### config.mk
export PLATFORM = asap7
export DESIGN_NAME = ram_ctrl
export DESIGN_NICKNAME = d
export VERILOG_FILES = /design/src/rtl/ram_ctrl.sv
export SDC_FILE = /design/constraint.sdc
export NUM_CORES = 1
export LEC_CHECK = 0
export BUFFER_PORTS_ARGS = -buffer_cell BUFx4_ASAP7_75t_R
export CELL_PAD_IN_SITES_DETAIL_PLACEMENT = 0
export CELL_PAD_IN_SITES_GLOBAL_PLACEMENT = 1
export CORE_MARGIN = 3
export CORE_UTILIZATION = 54
export CORNER = TC
export DETAILED_ROUTE_END_ITERATION = 8
export GPL_TIMING_DRIVEN = 0
export PLACE_DENSITY = 0.95
export REMOVE_ABC_BUFFERS = 1
export SYNTH_ARGS = -nofsm -noshare
export SYNTH_HDL_FRONTEND = slang
export SYNTH_SLANG_ARGS = --single-unit
### constraint.sdc
# times in ps, capacitances in fF
create_clock -name clk -period 645 [get_ports clk]
set_input_delay 193.5 -clock clk [delete_from_list [all_inputs] [get_ports clk]]
set_output_delay 193.5 -clock clk [all_outputs]
set_load 1 [all_outputs]
### src/rtl/ram_ctrl.sv
// Request sequencer for the CPU word store: one access at a time,
// fixed access window, one-cycle response. Optional RAM_CLEAR_EN.
module ram_ctrl #(
  parameter int ADDR_W     = 4,
  parameter int DATA_W     = 8,
  parameter int ACCESS_CYC = 2
) (
  input  logic              clk,
  input  logic              rst_n,
  input  logic              req_valid,
  output logic              req_ready,
  input  logic              req_we,
  input  logic [ADDR_W-1:0] req_addr,
  input  logic [DATA_W-1:0] req_wdata,
  output logic              rsp_valid,
  output logic [DATA_W-1:0] rsp_rdata,
  output logic              busy
);

`ifdef RAM_CLEAR_EN
  typedef enum logic [1:0] {
    IDLE, ACCESS, RESP, CLEAR
  } state_t;
  localparam state_t RST_STATE = CLEAR;
`else
  typedef enum logic [1:0] {
    IDLE, ACCESS, RESP
  } state_t;
  localparam state_t RST_STATE = IDLE;
`endif

  state_t state, state_nx;

  logic [3:0]        cnt;
  logic              lat_we;
  logic [ADDR_W-1:0] lat_addr;
  logic [DATA_W-1:0] lat_wdata;
  logic [DATA_W-1:0] mem [2**ADDR_W];

  logic              accept;
  logic              commit;
  logic              mem_we;
  logic [ADDR_W-1:0] mem_waddr;
  logic [DATA_W-1:0] mem_wdata;

`ifdef RAM_CLEAR_EN
  logic [ADDR_W-1:0] clr_idx;
`endif

  // State, counter, latched request and read-data registers
  always_ff @(posedge clk) begin
    if (!rst_n) begin
      state     <= RST_STATE;
      cnt       <= '0;
      lat_we    <= 1'b0;
      lat_addr  <= '0;
      lat_wdata <= '0;
      rsp_rdata <= '0;
`ifdef RAM_CLEAR_EN
      clr_idx   <= '0;
`endif
    end else begin
      state <= state_nx;
      if (accept) begin
        lat_we    <= req_we;
        lat_addr  <= req_addr;
        lat_wdata <= req_wdata;
        cnt       <= 4'(ACCESS_CYC - 1);
      end else if (state == ACCESS && cnt != 4'd0) begin
        cnt <= cnt - 4'd1;
      end
      if (commit && !lat_we) begin
        rsp_rdata <= mem[lat_addr];
      end
`ifdef RAM_CLEAR_EN
      if (state == CLEAR) begin
        clr_idx <= clr_idx + 1'b1;
      end
`endif
    end
  end

  // Storage array; reset blocks any write in that cycle
  always_ff @(posedge clk) begin
    if (rst_n && mem_we) begin
      mem[mem_waddr] <= mem_wdata;
    end
  end

  // Next state, handshake outputs and array write strobe
  always_comb begin
    state_nx  = state;
    req_ready = 1'b0;
    rsp_valid = 1'b0;
    busy      = 1'b1;
    accept    = 1'b0;
    commit    = 1'b0;
    mem_we    = 1'b0;
    mem_waddr = lat_addr;
    mem_wdata = lat_wdata;
    unique case (state)
      IDLE: begin
        req_ready = 1'b1;
        busy      = 1'b0;
        if (req_valid) begin
          accept   = 1'b1;
          state_nx = ACCESS;
        end
      end
      ACCESS: begin
        if (cnt == 4'd0) begin
          commit   = 1'b1;
          mem_we   = lat_we;
          state_nx = RESP;
        end
      end
      RESP: begin
        rsp_valid = 1'b1;
        state_nx  = IDLE;
      end
`ifdef RAM_CLEAR_EN
      CLEAR: begin
        mem_we    = 1'b1;
        mem_waddr = clr_idx;
        mem_wdata = '0;
        if (clr_idx == '1) begin
          state_nx = IDLE;
        end
      end
`endif
      default: state_nx = IDLE;
    endcase
  end

endmodule

Yosys cells after proc, flatten, opt, wreduce, memory -nomap -nowiden:

Memories as Yosys holds them, arrays and structs flattened. A register that Yosys moved wholly into a read port is not among the register bits.
Index checks and enable logic that the tools add are counted.

* register bits after elaboration: 19
* latch bits: 0
* bits in writable memories: 128
* ROM bits: 0
* bits of input ports: 16
* output and inout bits: 11
* logic and storage cells: 40
* memories: 1

* add/sub/neg operators: 1
* multiply operators: 0
* div/mod/pow operators: 0
* magnitude comparators: 0
* equality and inequality tests: 4
* shifts and indexed selects: 0
* muxes and demuxes: 16
* bitwise gates (word level): 1
* reductions and logical operators: 11

Memory list
* mem: depth 16, width 8, read ports 1, clocked after Yosys merged registers in 1, write ports 1, line 38 `logic [DATA_W-1:0] mem [2**ADDR_W];`

Operators by type and width (number)
* two-way mux 1 bit: 13
* logical NOT 4 bit: 1
* two-way mux 2 bit: 2
* case mux 2 bit (2 select lines): 1
* nonzero test 4 bit: 1
* subtractor 4 x 1 -> 4 bit (second input constant): 1
* logical AND 1 bit: 3
* equality test 2 x 1 -> 1 bit (second input constant): 1
* equality test 2 bit (second input constant): 1
* logical NOT 1 bit: 2
* logical NOT 2 bit: 1
* != test 2 x 1 -> 1 bit (second input constant): 1
* != test 2 bit (second input constant): 1
* AND reduction 2 bit: 1
* nonzero test 2 bit: 1
* OR reduction 2 bit: 1
* NOT 1 bit: 1

Depth between registers and ports, before layout:

Gate-level depths: netlist of the first run.

* depth after elaboration: 6
* depth in mapped cells: 9
* gate-level depth less buffers: 5

Worst setup path before layout of the first run:

Ideal clock, no wire load.

* kind: input to register
* start: input port rst_n
* end: memory mem[0][0]
* setup time: 8.3 ps
* data arrival time: 351.5 ps
* data required time: 636.7 ps
* slack: 285.2 ps
* stages: 5
* buffers on the path: 1
* path through: BUFx2 -> AND4x2 -> AND4x2 -> AND2x2 -> AOI21x1

* longest elaborated chain between the ends: 3

Ends and longest elaborated chain
* start: declaration: line 9 `input logic rst_n,`
* logical AND 1 bit: line 85 `if (rst_n && mem_we) begin`
* two-way mux 1 bit: line 85
* two-way mux 1 bit (not written as such): line 86 `mem[mem_waddr] <= mem_wdata;`
* end: declaration: line 38

No other way between the ends.

==> summary.md, run 1 <==
| Metric | Value |
|---|---|
| R2r setup slk | `133 ps` |
| Syn Inst Count | `818` |
| Die Area | `403 µm²` |
| Critical path data required time | `722 ps` |
| Share of cells above drive strength 1 | `0.394` |
| Largest fanout on the critical path | `39` |
| DP Cell Count | `880` |
| Row Count | `51` |
| Fin util | `0.591` |
| Status | `finished, final reports clean` |
| Cell area power density | `6630 nW/µm²` |
| DRC violations left | `0` |
| Antenna Cells | `0` |
| CTS tree | `built` |
| Clk sinks | `155` |
| Final nets | `813` |
| Peak supply drop | `2.01 mV` |
| Post-CTS setup buffer count | `0` |
| Dpl ws | `148 ps` |
| Post-route clock period utilization | `0.793` |
| Final HPWL from detailed placement | `1360 µm` |
| Post_cts resized | `0` |
| Area occupied by registers | `45.2 µm²` |
| Mapped cell area | `107 µm²` |
| CP Data Arrival Time | `589 ps` |
| Largest net degree at the start of global routing | `44` |
| M4 WL | `206 µm` |
| Setup Skew | `5.56 ps` |
| Post-synth top area share | `0.422` |
| M3 routed WL | `942 µm` |
| Initial Utilization | `0.554` |
| RSZ-0062 raised after global routing | `false` |
| Multi-input gate area in the final layout | `52.0 µm²` |
| Fillers | `933` |
| Max clock buf depth | `2` |
| Async SR Flop Fraction | `0` |
| Synth area leader | `DFFHQNx1` |
| Mapped Avg Cell Area | `0.131 µm²` |
| Drt wl/cell | `2.15 µm` |
| CTS Hold Buffers Added | `0` |
| Global-route wire length before repair | `3160 µm` |
| GRT Util Overall | `0.0589` |
| Ys flop type | `DFFHQNx1` |
| Least-Margin Pin Slew | `250 ps` |
| Drt first pass iters | `4` |
| Clock Pin Slew Worst Setup and Hold Paths | `17 ps` |
| RePlAce Congestion | `0.558` |
| Final cell count without fillers | `912` |
| Root Buffer | `BUFx4` |
| Drt total wl | `1970 µm` |
| Synth warn | `1` |
| Overall power | `0.757 mW` |
| Max Freq | `1950 MHz` |
| Vias in the first global route | `6317` |
| Netlist cell types | `28` |
| Startpoint Class | `register` |
| Post-route setup TNS | `0 ps` |
| Port bufs | `26` |
| Synth-to-Final Area Change | `6.63%` |
| Hold Crit Class | `reg2reg` |
| Die span in x | `20.1 µm` |
| Flops & latches, synth | `155` |
| Relative slew margins | `0.218` |
| Clock Latency Late Sink | `85 ps` |
| Critical path capture point type | `register` |
| H-tree level count | `4` |
| Total gr overflow | `0` |
| Wire length on M2 | `792 µm` |
| Vias/cell | `7.40` |
| Leakage | `118 nW` |
| Final hold violations | `0` |
| Largest cells by area after synthesis | `DFFHQNx1 (42%), NAND2x1 (12%), OA211x2 (8.6%)` |
| Antenna Violating Nets Remaining | `0` |
| Maxcap violations | `0` |
| Num ports | `27` |
| Critical path class | `reg2reg` |
| Most frequent cells in the layout | `DFFHQNx1 (154), NAND2x1 (144), INVx1 (79), OA211x2 (79), AND2x2 (71)` |
| Core area | `193 µm²` |
| # setup viols final | `0` |
| Most common cell after layout, fill and taps aside | `DFFHQNx1` |
| Num CTS Buffers | `17` |
| Sequential area share after synthesis | `0.422` |
| Min cycle time layout | `512 ps` |
| Vias post-DR | `6749` |
| Final worst slack | `133 ps` |
| Iter 0 DRT Violations | `164` |
| Die Ht | `20.1 µm` |
| Slew Viols, Final | `0` |
==> report_power, final <==
| part | internal, mW | switching (mW) |
|---|---|---|
| Combinational | 0.0550 | 0.0400 |
| Clock | 0.201 | 0.116 |
| Sequential | 0.318 | 0.0267 |
| Total | 0.574 | 0.182 |
==> through the flow <==
stage / cell area [µm²] / hold WS, ps
after floorplan: 101 / 52.1
after global placement: 106 / 53.1
after detailed placement: 108 / 53.6
after CTS: 114 / 53.8
after global routing: 114 / 54.4
final: 114 / 53.3
==> routing by layer <==
layer  vias up  share of wire  global-route usage
M5           0          0.012              0.0114
M6           0              0                   0
M4          30           0.10              0.0258
M7           -              0                   0
M3         316           0.48               0.115
M2        3707           0.40               0.134
M1        2696              -                   -
==> sequential cells by signal, summed over array words and instances (netlist names) <==
register	count
mem	128
lat_wdata	8
rsp_rdata	8
cnt	4
lat_addr	4
state	2
lat_we	1
==> cells in the mapped netlist (all sizes together) (3+ instances only) <==
master	count
AO21	16
BUF	69
AND4	12
INV	81
OA33	16
OA21	66
OA211	79
OR2	6
AOI21	65
AND2	72
NOR2	3
NAND2	148
AND3	24
DFFHQN	155
==> final timing paths <==
kind | startpoint | cells after the start | to
worst min-delay path | mem[13][2] | 1 | mem[13][2]
worst max-delay path | lat_addr[0] | 5 | rsp_rdata[7]
worst max register to register | lat_addr[0] | 5 | rsp_rdata[7]
worst min register to register | mem[13][2] | 1 | mem[13][2]
==> logic make-up after synthesis <==
logic type	Yosys count	synth area share
buffers and inverters	150	0.0926
xor gates and xnor gates	2	0.00299
DFF	155	0.422
AOI/OAI and AO/OA	242	0.255
and+or+nand+nor	269	0.228
==> area by class of cell <==
| class | count | share of cell area |
|---|---|---|
| Multi-Input combinational cell | 513 | 0.455 |
| Tap cell | 102 | 0.0260 |
| Inverter | 81 | 0.0314 |
| Sequential cell | 155 | 0.396 |
| Timing Repair Buffer | 29 | 0.0337 |
| Clock buffer | 25 | 0.0517 |
| Clock inverter | 7 | 0.00587 |
==> critical path: stages, from the launching register on <==
cell	delay [ps]
DFFHQNx1	151
INVx1	158
OA211x2	97
OA33x2	44
AO21x1	25
AND3x1	18
Power figures use the tool's default switching activity.
==> run 2: changes to the inputs <==
--- a/config.mk
+++ b/config.mk
@@ -9,11 +9,11 @@
 export CELL_PAD_IN_SITES_DETAIL_PLACEMENT = 0
 export CELL_PAD_IN_SITES_GLOBAL_PLACEMENT = 1
 export CORE_MARGIN = 3
-export CORE_UTILIZATION = 54
+export CORE_UTILIZATION = 45
 export CORNER = TC
 export DETAILED_ROUTE_END_ITERATION = 8
 export GPL_TIMING_DRIVEN = 0
-export PLACE_DENSITY = 0.95
+export PLACE_DENSITY = 0.87
 export REMOVE_ABC_BUFFERS = 1
 export SYNTH_ARGS = -nofsm -noshare
 export SYNTH_HDL_FRONTEND = slang
==> constraint.sdc (replaced) <==
# times in ps, capacitances in fF
create_clock -name clk -period 450 [get_ports clk]
set_input_delay 135 -clock clk [delete_from_list [all_inputs] [get_ports clk]]
set_output_delay 135 -clock clk [all_outputs]
set_load 1 [all_outputs]
==> run 2 against run 1 <==
Effect of this change:
- maximum frequency up 20%
- critical path depth unchanged
- setup slack worse by 110 ps
- total power up 36%
- critical endpoint is now mem[2][0]
- largest cell class unchanged
==> summary.md, run 2 (synthesis gave the netlist of run 1 again) <==
| Metric | Value |
|---|---|
| Post-route setup TNS | `0 ps` |
| Global-route wire length before repair | `3100 µm` |
| Fin util | `0.487` |
| Max Freq | `2350 MHz` |
| Clock Power Share | `0.389` |
| Most frequent cells in the layout | `DFFHQNx1 (153), NAND2x1 (144), OA211x2 (79)` |
| Total gr overflow | `0` |
| Vias/cell | `7.20` |
| Die span in x | `21.4 µm` |
| Most common cell after layout, fill and taps aside | `DFFHQNx1` |
| Final HPWL from detailed placement | `1310 µm` |
| Critical path capture point type | `register` |
| Drt total wl | `1980 µm` |
| Port bufs | `26` |
| Largest fanout on the critical path | `47` |
| Row Count | `56` |
| Sequential power share | `0.482` |
| Die Ht | `21.4 µm` |
| Drt first pass iters | `4` |
| Share of cells above drive strength 1 | `0.396` |
| Setup Skew | `7.54 ps` |
| Largest net degree at the start of global routing | `48` |
| Post-route cell area | `113 µm²` |
| CTS tree | `built` |
| Post_cts resized | `2` |
| Fillers | `1162` |
| Peak supply drop | `3.16 mV` |
| DRC violations left | `0` |
| P_int | `0.774 mW` |
| Post-route clock period utilization | `0.946` |
| Clock Latency Late Sink | `86 ps` |
| Antenna Cells | `0` |
| Min cycle time layout | `426 ps` |
| Final cell count without fillers | `921` |
| Clock Pin Slew Worst Setup and Hold Paths | `16 ps` |
| Wire length on M2 | `877 µm` |
| Root Buffer | `BUFx4` |
| Drt wl/cell | `2.14 µm` |
| Core area | `233 µm²` |
| Die Area | `459 µm²` |
| GRT Util Overall | `0.0523` |
| Switching power | `0.256 mW` |
| Least-Margin Pin Slew | `178 ps` |
| Num ports | `27` |
| Overall power | `1.03 mW` |
| Startpoint Class | `register` |
| M4 WL | `174 µm` |
| CTS Hold Buffers Added | `0` |
| # setup viols final | `0` |
| Antenna Violating Nets Remaining | `0` |
| Worst hold slack | `53.2 ps` |
| Initial Utilization | `0.460` |
| Final nets | `812` |
| Largest registers | `mem: 128 flops, lat_wdata: 8 flops, rsp_rdata: 8 flops` |
| Final worst slack | `24.2 ps` |
| Num CTS Buffers | `17` |
| Max clock buf depth | `2` |
| Switching Fraction | `0.248` |
| RePlAce Congestion | `0.538` |
| Hold Crit Class | `reg2reg` |
| Critical path class | `reg2reg` |
| Status | `finished, final reports clean` |
| M3 routed WL | `903 µm` |
| Iter 0 DRT Violations | `169` |
| Clk sinks | `155` |
| Maxcap violations | `0` |
| RSZ-0062 raised after global routing | `false` |
| Leakage | `116 nW` |
| Final hold violations | `0` |
| Post-CTS setup buffer count | `0` |
| Dpl ws | `-65.3 ps` |
| DP Cell Count | `889` |
| Relative slew margins | `0.445` |
| Cell area power density | `9090 nW/µm²` |
| Combinational share of power | `0.128` |
| Slew Viols, Final | `0` |
| Placed standard-cell area | `108 µm²` |
| Vias post-DR | `6631` |
| CP Data Arrival Time | `496 ps` |
| Synth-to-Final Area Change | `5.78%` |
| H-tree level count | `4` |
| Largest Register | `mem` |
| Max reg flops | `128` |
| Critical path data required time | `520 ps` |
| Vias in the first global route | `5887` |
## run 2: changes by cell type in the layout (fill, tap and decap cells not counted), sizes merged
| cell | delta |
|---|---|
| INV | -1 |
## run 2: final timing paths
path	depth (start not counted)	to	slack [ps]	from
min reg2reg	1	mem[9][0]	53	mem[9][0]
max	5	mem[2][0]	24	lat_addr[1]
max reg2reg	5	mem[2][0]	24	lat_addr[1]
min	1	mem[9][0]	53	mem[9][0]
## run 2: power by group through the flow
stage               clock [mW]  combinational [mW]  sequential [mW]
finish                   0.401               0.132            0.497
global route             0.415               0.138            0.498
CTS                      0.404               0.133            0.497
detailed placement           0               0.133            0.510
global placement             0               0.123            0.517
floorplan                    0               0.101            0.509
## run 2: layout make-up
class	count	area [µm²]	area share
Timing Repair Buffer	28	3.53	0.0311
Sequential cell	155	45.2	0.399
Clock buffer	26	5.15	0.0454
Tap cell	112	3.27	0.0288
Clock inverter	6	0.510	0.00450
Inverter	81	3.62	0.0319
Multi-Input combinational cell	513	52.0	0.459
## run 2: critical path, stage by stage, from the launching register on
cell and delay (ps):
DFFHQNx3 129, BUFx24 64, INVx1 29, AND4x1 44, AND4x1 89, OA21x2 43
## run 2: metal layers
layer,vias to the layer above,track usage,share of wire
M7,-,0,0
M6,0,0,0
M5,0,0.0101,0.010
M4,25,0.0226,0.088
M3,242,0.0963,0.46
M2,3670,0.126,0.44
M1,2694,-,-
==> run 3: changes to the inputs <==
--- a/config.mk
+++ b/config.mk
@@ -5,15 +5,15 @@
 export SDC_FILE = /design/constraint.sdc
 export NUM_CORES = 1
 export LEC_CHECK = 0
+export ABC_AREA = 1
 export BUFFER_PORTS_ARGS = -buffer_cell BUFx4_ASAP7_75t_R
 export CELL_PAD_IN_SITES_DETAIL_PLACEMENT = 0
 export CELL_PAD_IN_SITES_GLOBAL_PLACEMENT = 1
 export CORE_MARGIN = 3
-export CORE_UTILIZATION = 45
+export CORE_UTILIZATION = 46
 export CORNER = TC
 export DETAILED_ROUTE_END_ITERATION = 8
-export GPL_TIMING_DRIVEN = 0
-export PLACE_DENSITY = 0.87
+export PLACE_DENSITY = 0.88
 export REMOVE_ABC_BUFFERS = 1
 export SYNTH_ARGS = -nofsm -noshare
 export SYNTH_HDL_FRONTEND = slang
==> run 3 against run 2 <==
Effect of this change:
- clock skew fell by 2.1 ps
- total power rose by 7.6%
- first-iteration DRC count fell by 12%
- area after synthesis rose by 22%
- critical path type is now reg2out
- hold slack improved by 3.8 ps
- sequential share of layout area fell by 7.3 points
- clock-buffer cell count fell by 2
- design area rose by 22%
- global-route usage rose by 0.14 points
- critical path depth fell by 2
==> summary.md, run 3 <==
| Metric | Value |
|---|---|
| Row Count | `61` |
| CP Data Arrival Time | `223 ps` |
| Iter 0 DRT Violations | `149` |
| Netlist cell types | `28` |
| Num ports | `27` |
| Final worst slack | `92.5 ps` |
| Reg2reg path depth | `6` |
| Slew Viols, Final | `0` |
| Final HPWL from detailed placement | `1450 µm` |
| Top post-synthesis cells by count | `NAND2x1 (170), DFFHQNx1 (155), NAND3x1 (124), NOR2x1 (100), AO21x1 (98)` |
| RSZ-0062 raised after global routing | `false` |
| CTS tree | `built` |
| Peak supply drop | `2.80 mV` |
| Setup Skew | `5.47 ps` |
| CP Capture Point | `busy` |
| Leakage | `120 nW` |
| Relative slew margins | `0.203` |
| Vias post-DR | `7928` |
| Critical path capture point type | `output port` |
| Root Buffer | `BUFx4` |
| Worst r2r dst | `mem[12][4]` |
| Worst setup path start | `state[0]` |
| Critical path data required time | `315 ps` |
| Die Ht | `22.9 µm` |
| Mapped Avg Cell Area | `0.133 µm²` |
| Slowest cell on the critical path | `DFFHQNx1` |
| Min cycle time layout | `358 ps` |
| Ys flop type | `DFFHQNx1` |
| # setup viols final | `0` |
| Largest fanout on the critical path | `5` |
| Antenna Cells | `0` |
| Startpoint Class | `register` |
| Flops & latches, synth | `155` |
| Synth area leader | `DFFHQNx1` |
| Most frequent cells in the layout | `NAND2x1 (170), DFFHQNx1 (153), NAND3x1 (124)` |
| Max reg flops | `128` |
| Critical path class | `reg2out` |
| Least-Margin Pin Slew | `255 ps` |
| DRC violations left | `0` |
| Async SR Flop Fraction | `0` |
| Sequential area share after synthesis | `0.345` |
| Largest cells by area after synthesis | `DFFHQNx1 (35%), NAND3x1 (15%), NAND2x1 (11%)` |
| Die span in x | `22.9 µm` |
| Max clock buf depth | `2` |
| Post_cts resized | `0` |
| H-tree level count | `4` |
| Post-route setup TNS | `0 ps` |
| Maxcap violations | `0` |
| Final nets | `991` |
| Clock Latency Late Sink | `85 ps` |
| Final cell count without fillers | `1110` |
| Max Freq | `2800 MHz` |
| Global-route wire length before repair | `3690 µm` |
| Total gr overflow | `0` |
| Die Area | `523 µm²` |
| Post-synth top area share | `0.345` |
| Synth-to-Final Area Change | `5.87%` |
| R2r setup slk | `125 ps` |
| Mapped cell area | `131 µm²` |
| Largest net degree at the start of global routing | `65` |
| Drt total wl | `2300 µm` |
| Drt first pass iters | `6` |
| Overall power | `1.11 mW` |
| Status | `finished, final reports clean` |
| Num CTS Buffers | `17` |
| Clk sinks | `155` |
| RR Startpoint | `lat_addr[1]` |
| GRT Util Overall | `0.0536` |
| CTS Hold Buffers Added | `0` |
| Port bufs | `26` |
| Vias in the first global route | `7186` |
| Cell area power density | `8000 nW/µm²` |
| Top-count cell post-synth | `NAND2x1` |
| Post-route clock period utilization | `0.794` |
| RePlAce Congestion | `0.521` |
| Largest Register | `mem` |
| DP Cell Count | `1078` |
| Final hold violations | `0` |
| Syn Inst Count | `983` |
| Initial Utilization | `0.473` |
| Largest registers | `mem: 128 flops, lat_wdata: 8 flops, rsp_rdata: 8 flops` |
| Most common cell after layout, fill and taps aside | `NAND2x1` |
| Fillers | `1360` |
| Post-CTS setup buffer count | `0` |
| Vias/cell | `7.14` |
| Clock Pin Slew Worst Setup and Hold Paths | `17 ps` |
| Core area | `277 µm²` |
| Dpl ws | `63.7 ps` |
| Worst path cell trace | `AND2x2, INVx1, BUFx4` |
| Max incr delay on CP | `73 ps` |
| Antenna Violating Nets Remaining | `0` |
| Share of cells above drive strength 1 | `0.149` |
| Drt wl/cell | `2.07 µm` |
| Hold Crit Class | `reg2reg` |
| Synth warn | `1` |
## run 3: cell count changes after synthesis, sizes merged, moves of 23 or more
cell   delta
OAI21    +56
NAND2    +25
AND3     -23
AND2     -64
AO21     +82
OA211    -79
NAND3   +125
OA21     -38
NOR2    +107
## run 3: kinds of logic (layout without fill, tap and decap cells)
| logic type | Yosys count | in the layout | share of synthesized area |
|---|---|---|---|
| AOI/OAI and AO/OA | 250 | 250 | 0.202 |
| buffers and inverters | 152 | 157 | 0.0864 |
| DFF | 155 | 155 | 0.345 |
| and+or+nand+nor | 426 | 426 | 0.366 |
## run 3: how the worst min path moves through the flow
stage,cells after the start,slack [ps],endpoint,from
4_1_cts,1,57,cnt[3],cnt[3]
6_report,1,57,cnt[3],cnt[3]
3_5_place_dp,1,58,cnt[3],cnt[3]
5_1_grt,1,60,cnt[3],cnt[3]
3_3_place_gp,1,57,cnt[3],cnt[3]
2_1_floorplan,1,55,cnt[3],cnt[3]
## run 3: report_power, final
group	internal (mW)	switching, mW
Combinational	0.0675	0.137
Sequential	0.444	0.0144
Clock	0.275	0.171
## run 3: critical path, delay by kind of cell, from the launching register on
family                 cells  cell delay (ps)
DFF                        1               73
buffers and inverters      2               33
and+or+nand+nor            1               31
## run 3: stage by stage
step                       util  hold slack, ps  cell area, µm²
after global placement    0.478            56.7             132
after detailed placement  0.478            57.6             132
after global routing      0.501            59.5             139
final                     0.501            57.0             139
after floorplan               -            55.4             123
after CTS                 0.501            57.4             139
## run 3: final cells by class
| cell class | instances | area [µm²] | share of cell area |
|---|---|---|---|
| clock buffer | 24 | 5.64 | 0.0407 |
| clock inverter | 8 | 0.714 | 0.00516 |
| inverter | 73 | 3.47 | 0.0250 |
| multi-input combinational | 676 | 74.3 | 0.537 |
| sequential | 155 | 45.2 | 0.326 |
| tap | 122 | 3.56 | 0.0257 |
| timing repair buffer | 52 | 5.57 | 0.0402 |
## run 3: layer usage
layer | routed length [µm] | vias to the layer above | GRT usage | share of wire
M7 | 0 | - | 0 | 0
M6 | 0 | 0 | 0 | 0
M5 | 37 | 0 | 0.0114 | 0.016
M4 | 151 | 33 | 0.0133 | 0.066
M3 | 1110 | 281 | 0.106 | 0.48
M2 | 999 | 4419 | 0.129 | 0.43
M1 | - | 3195 | - | -
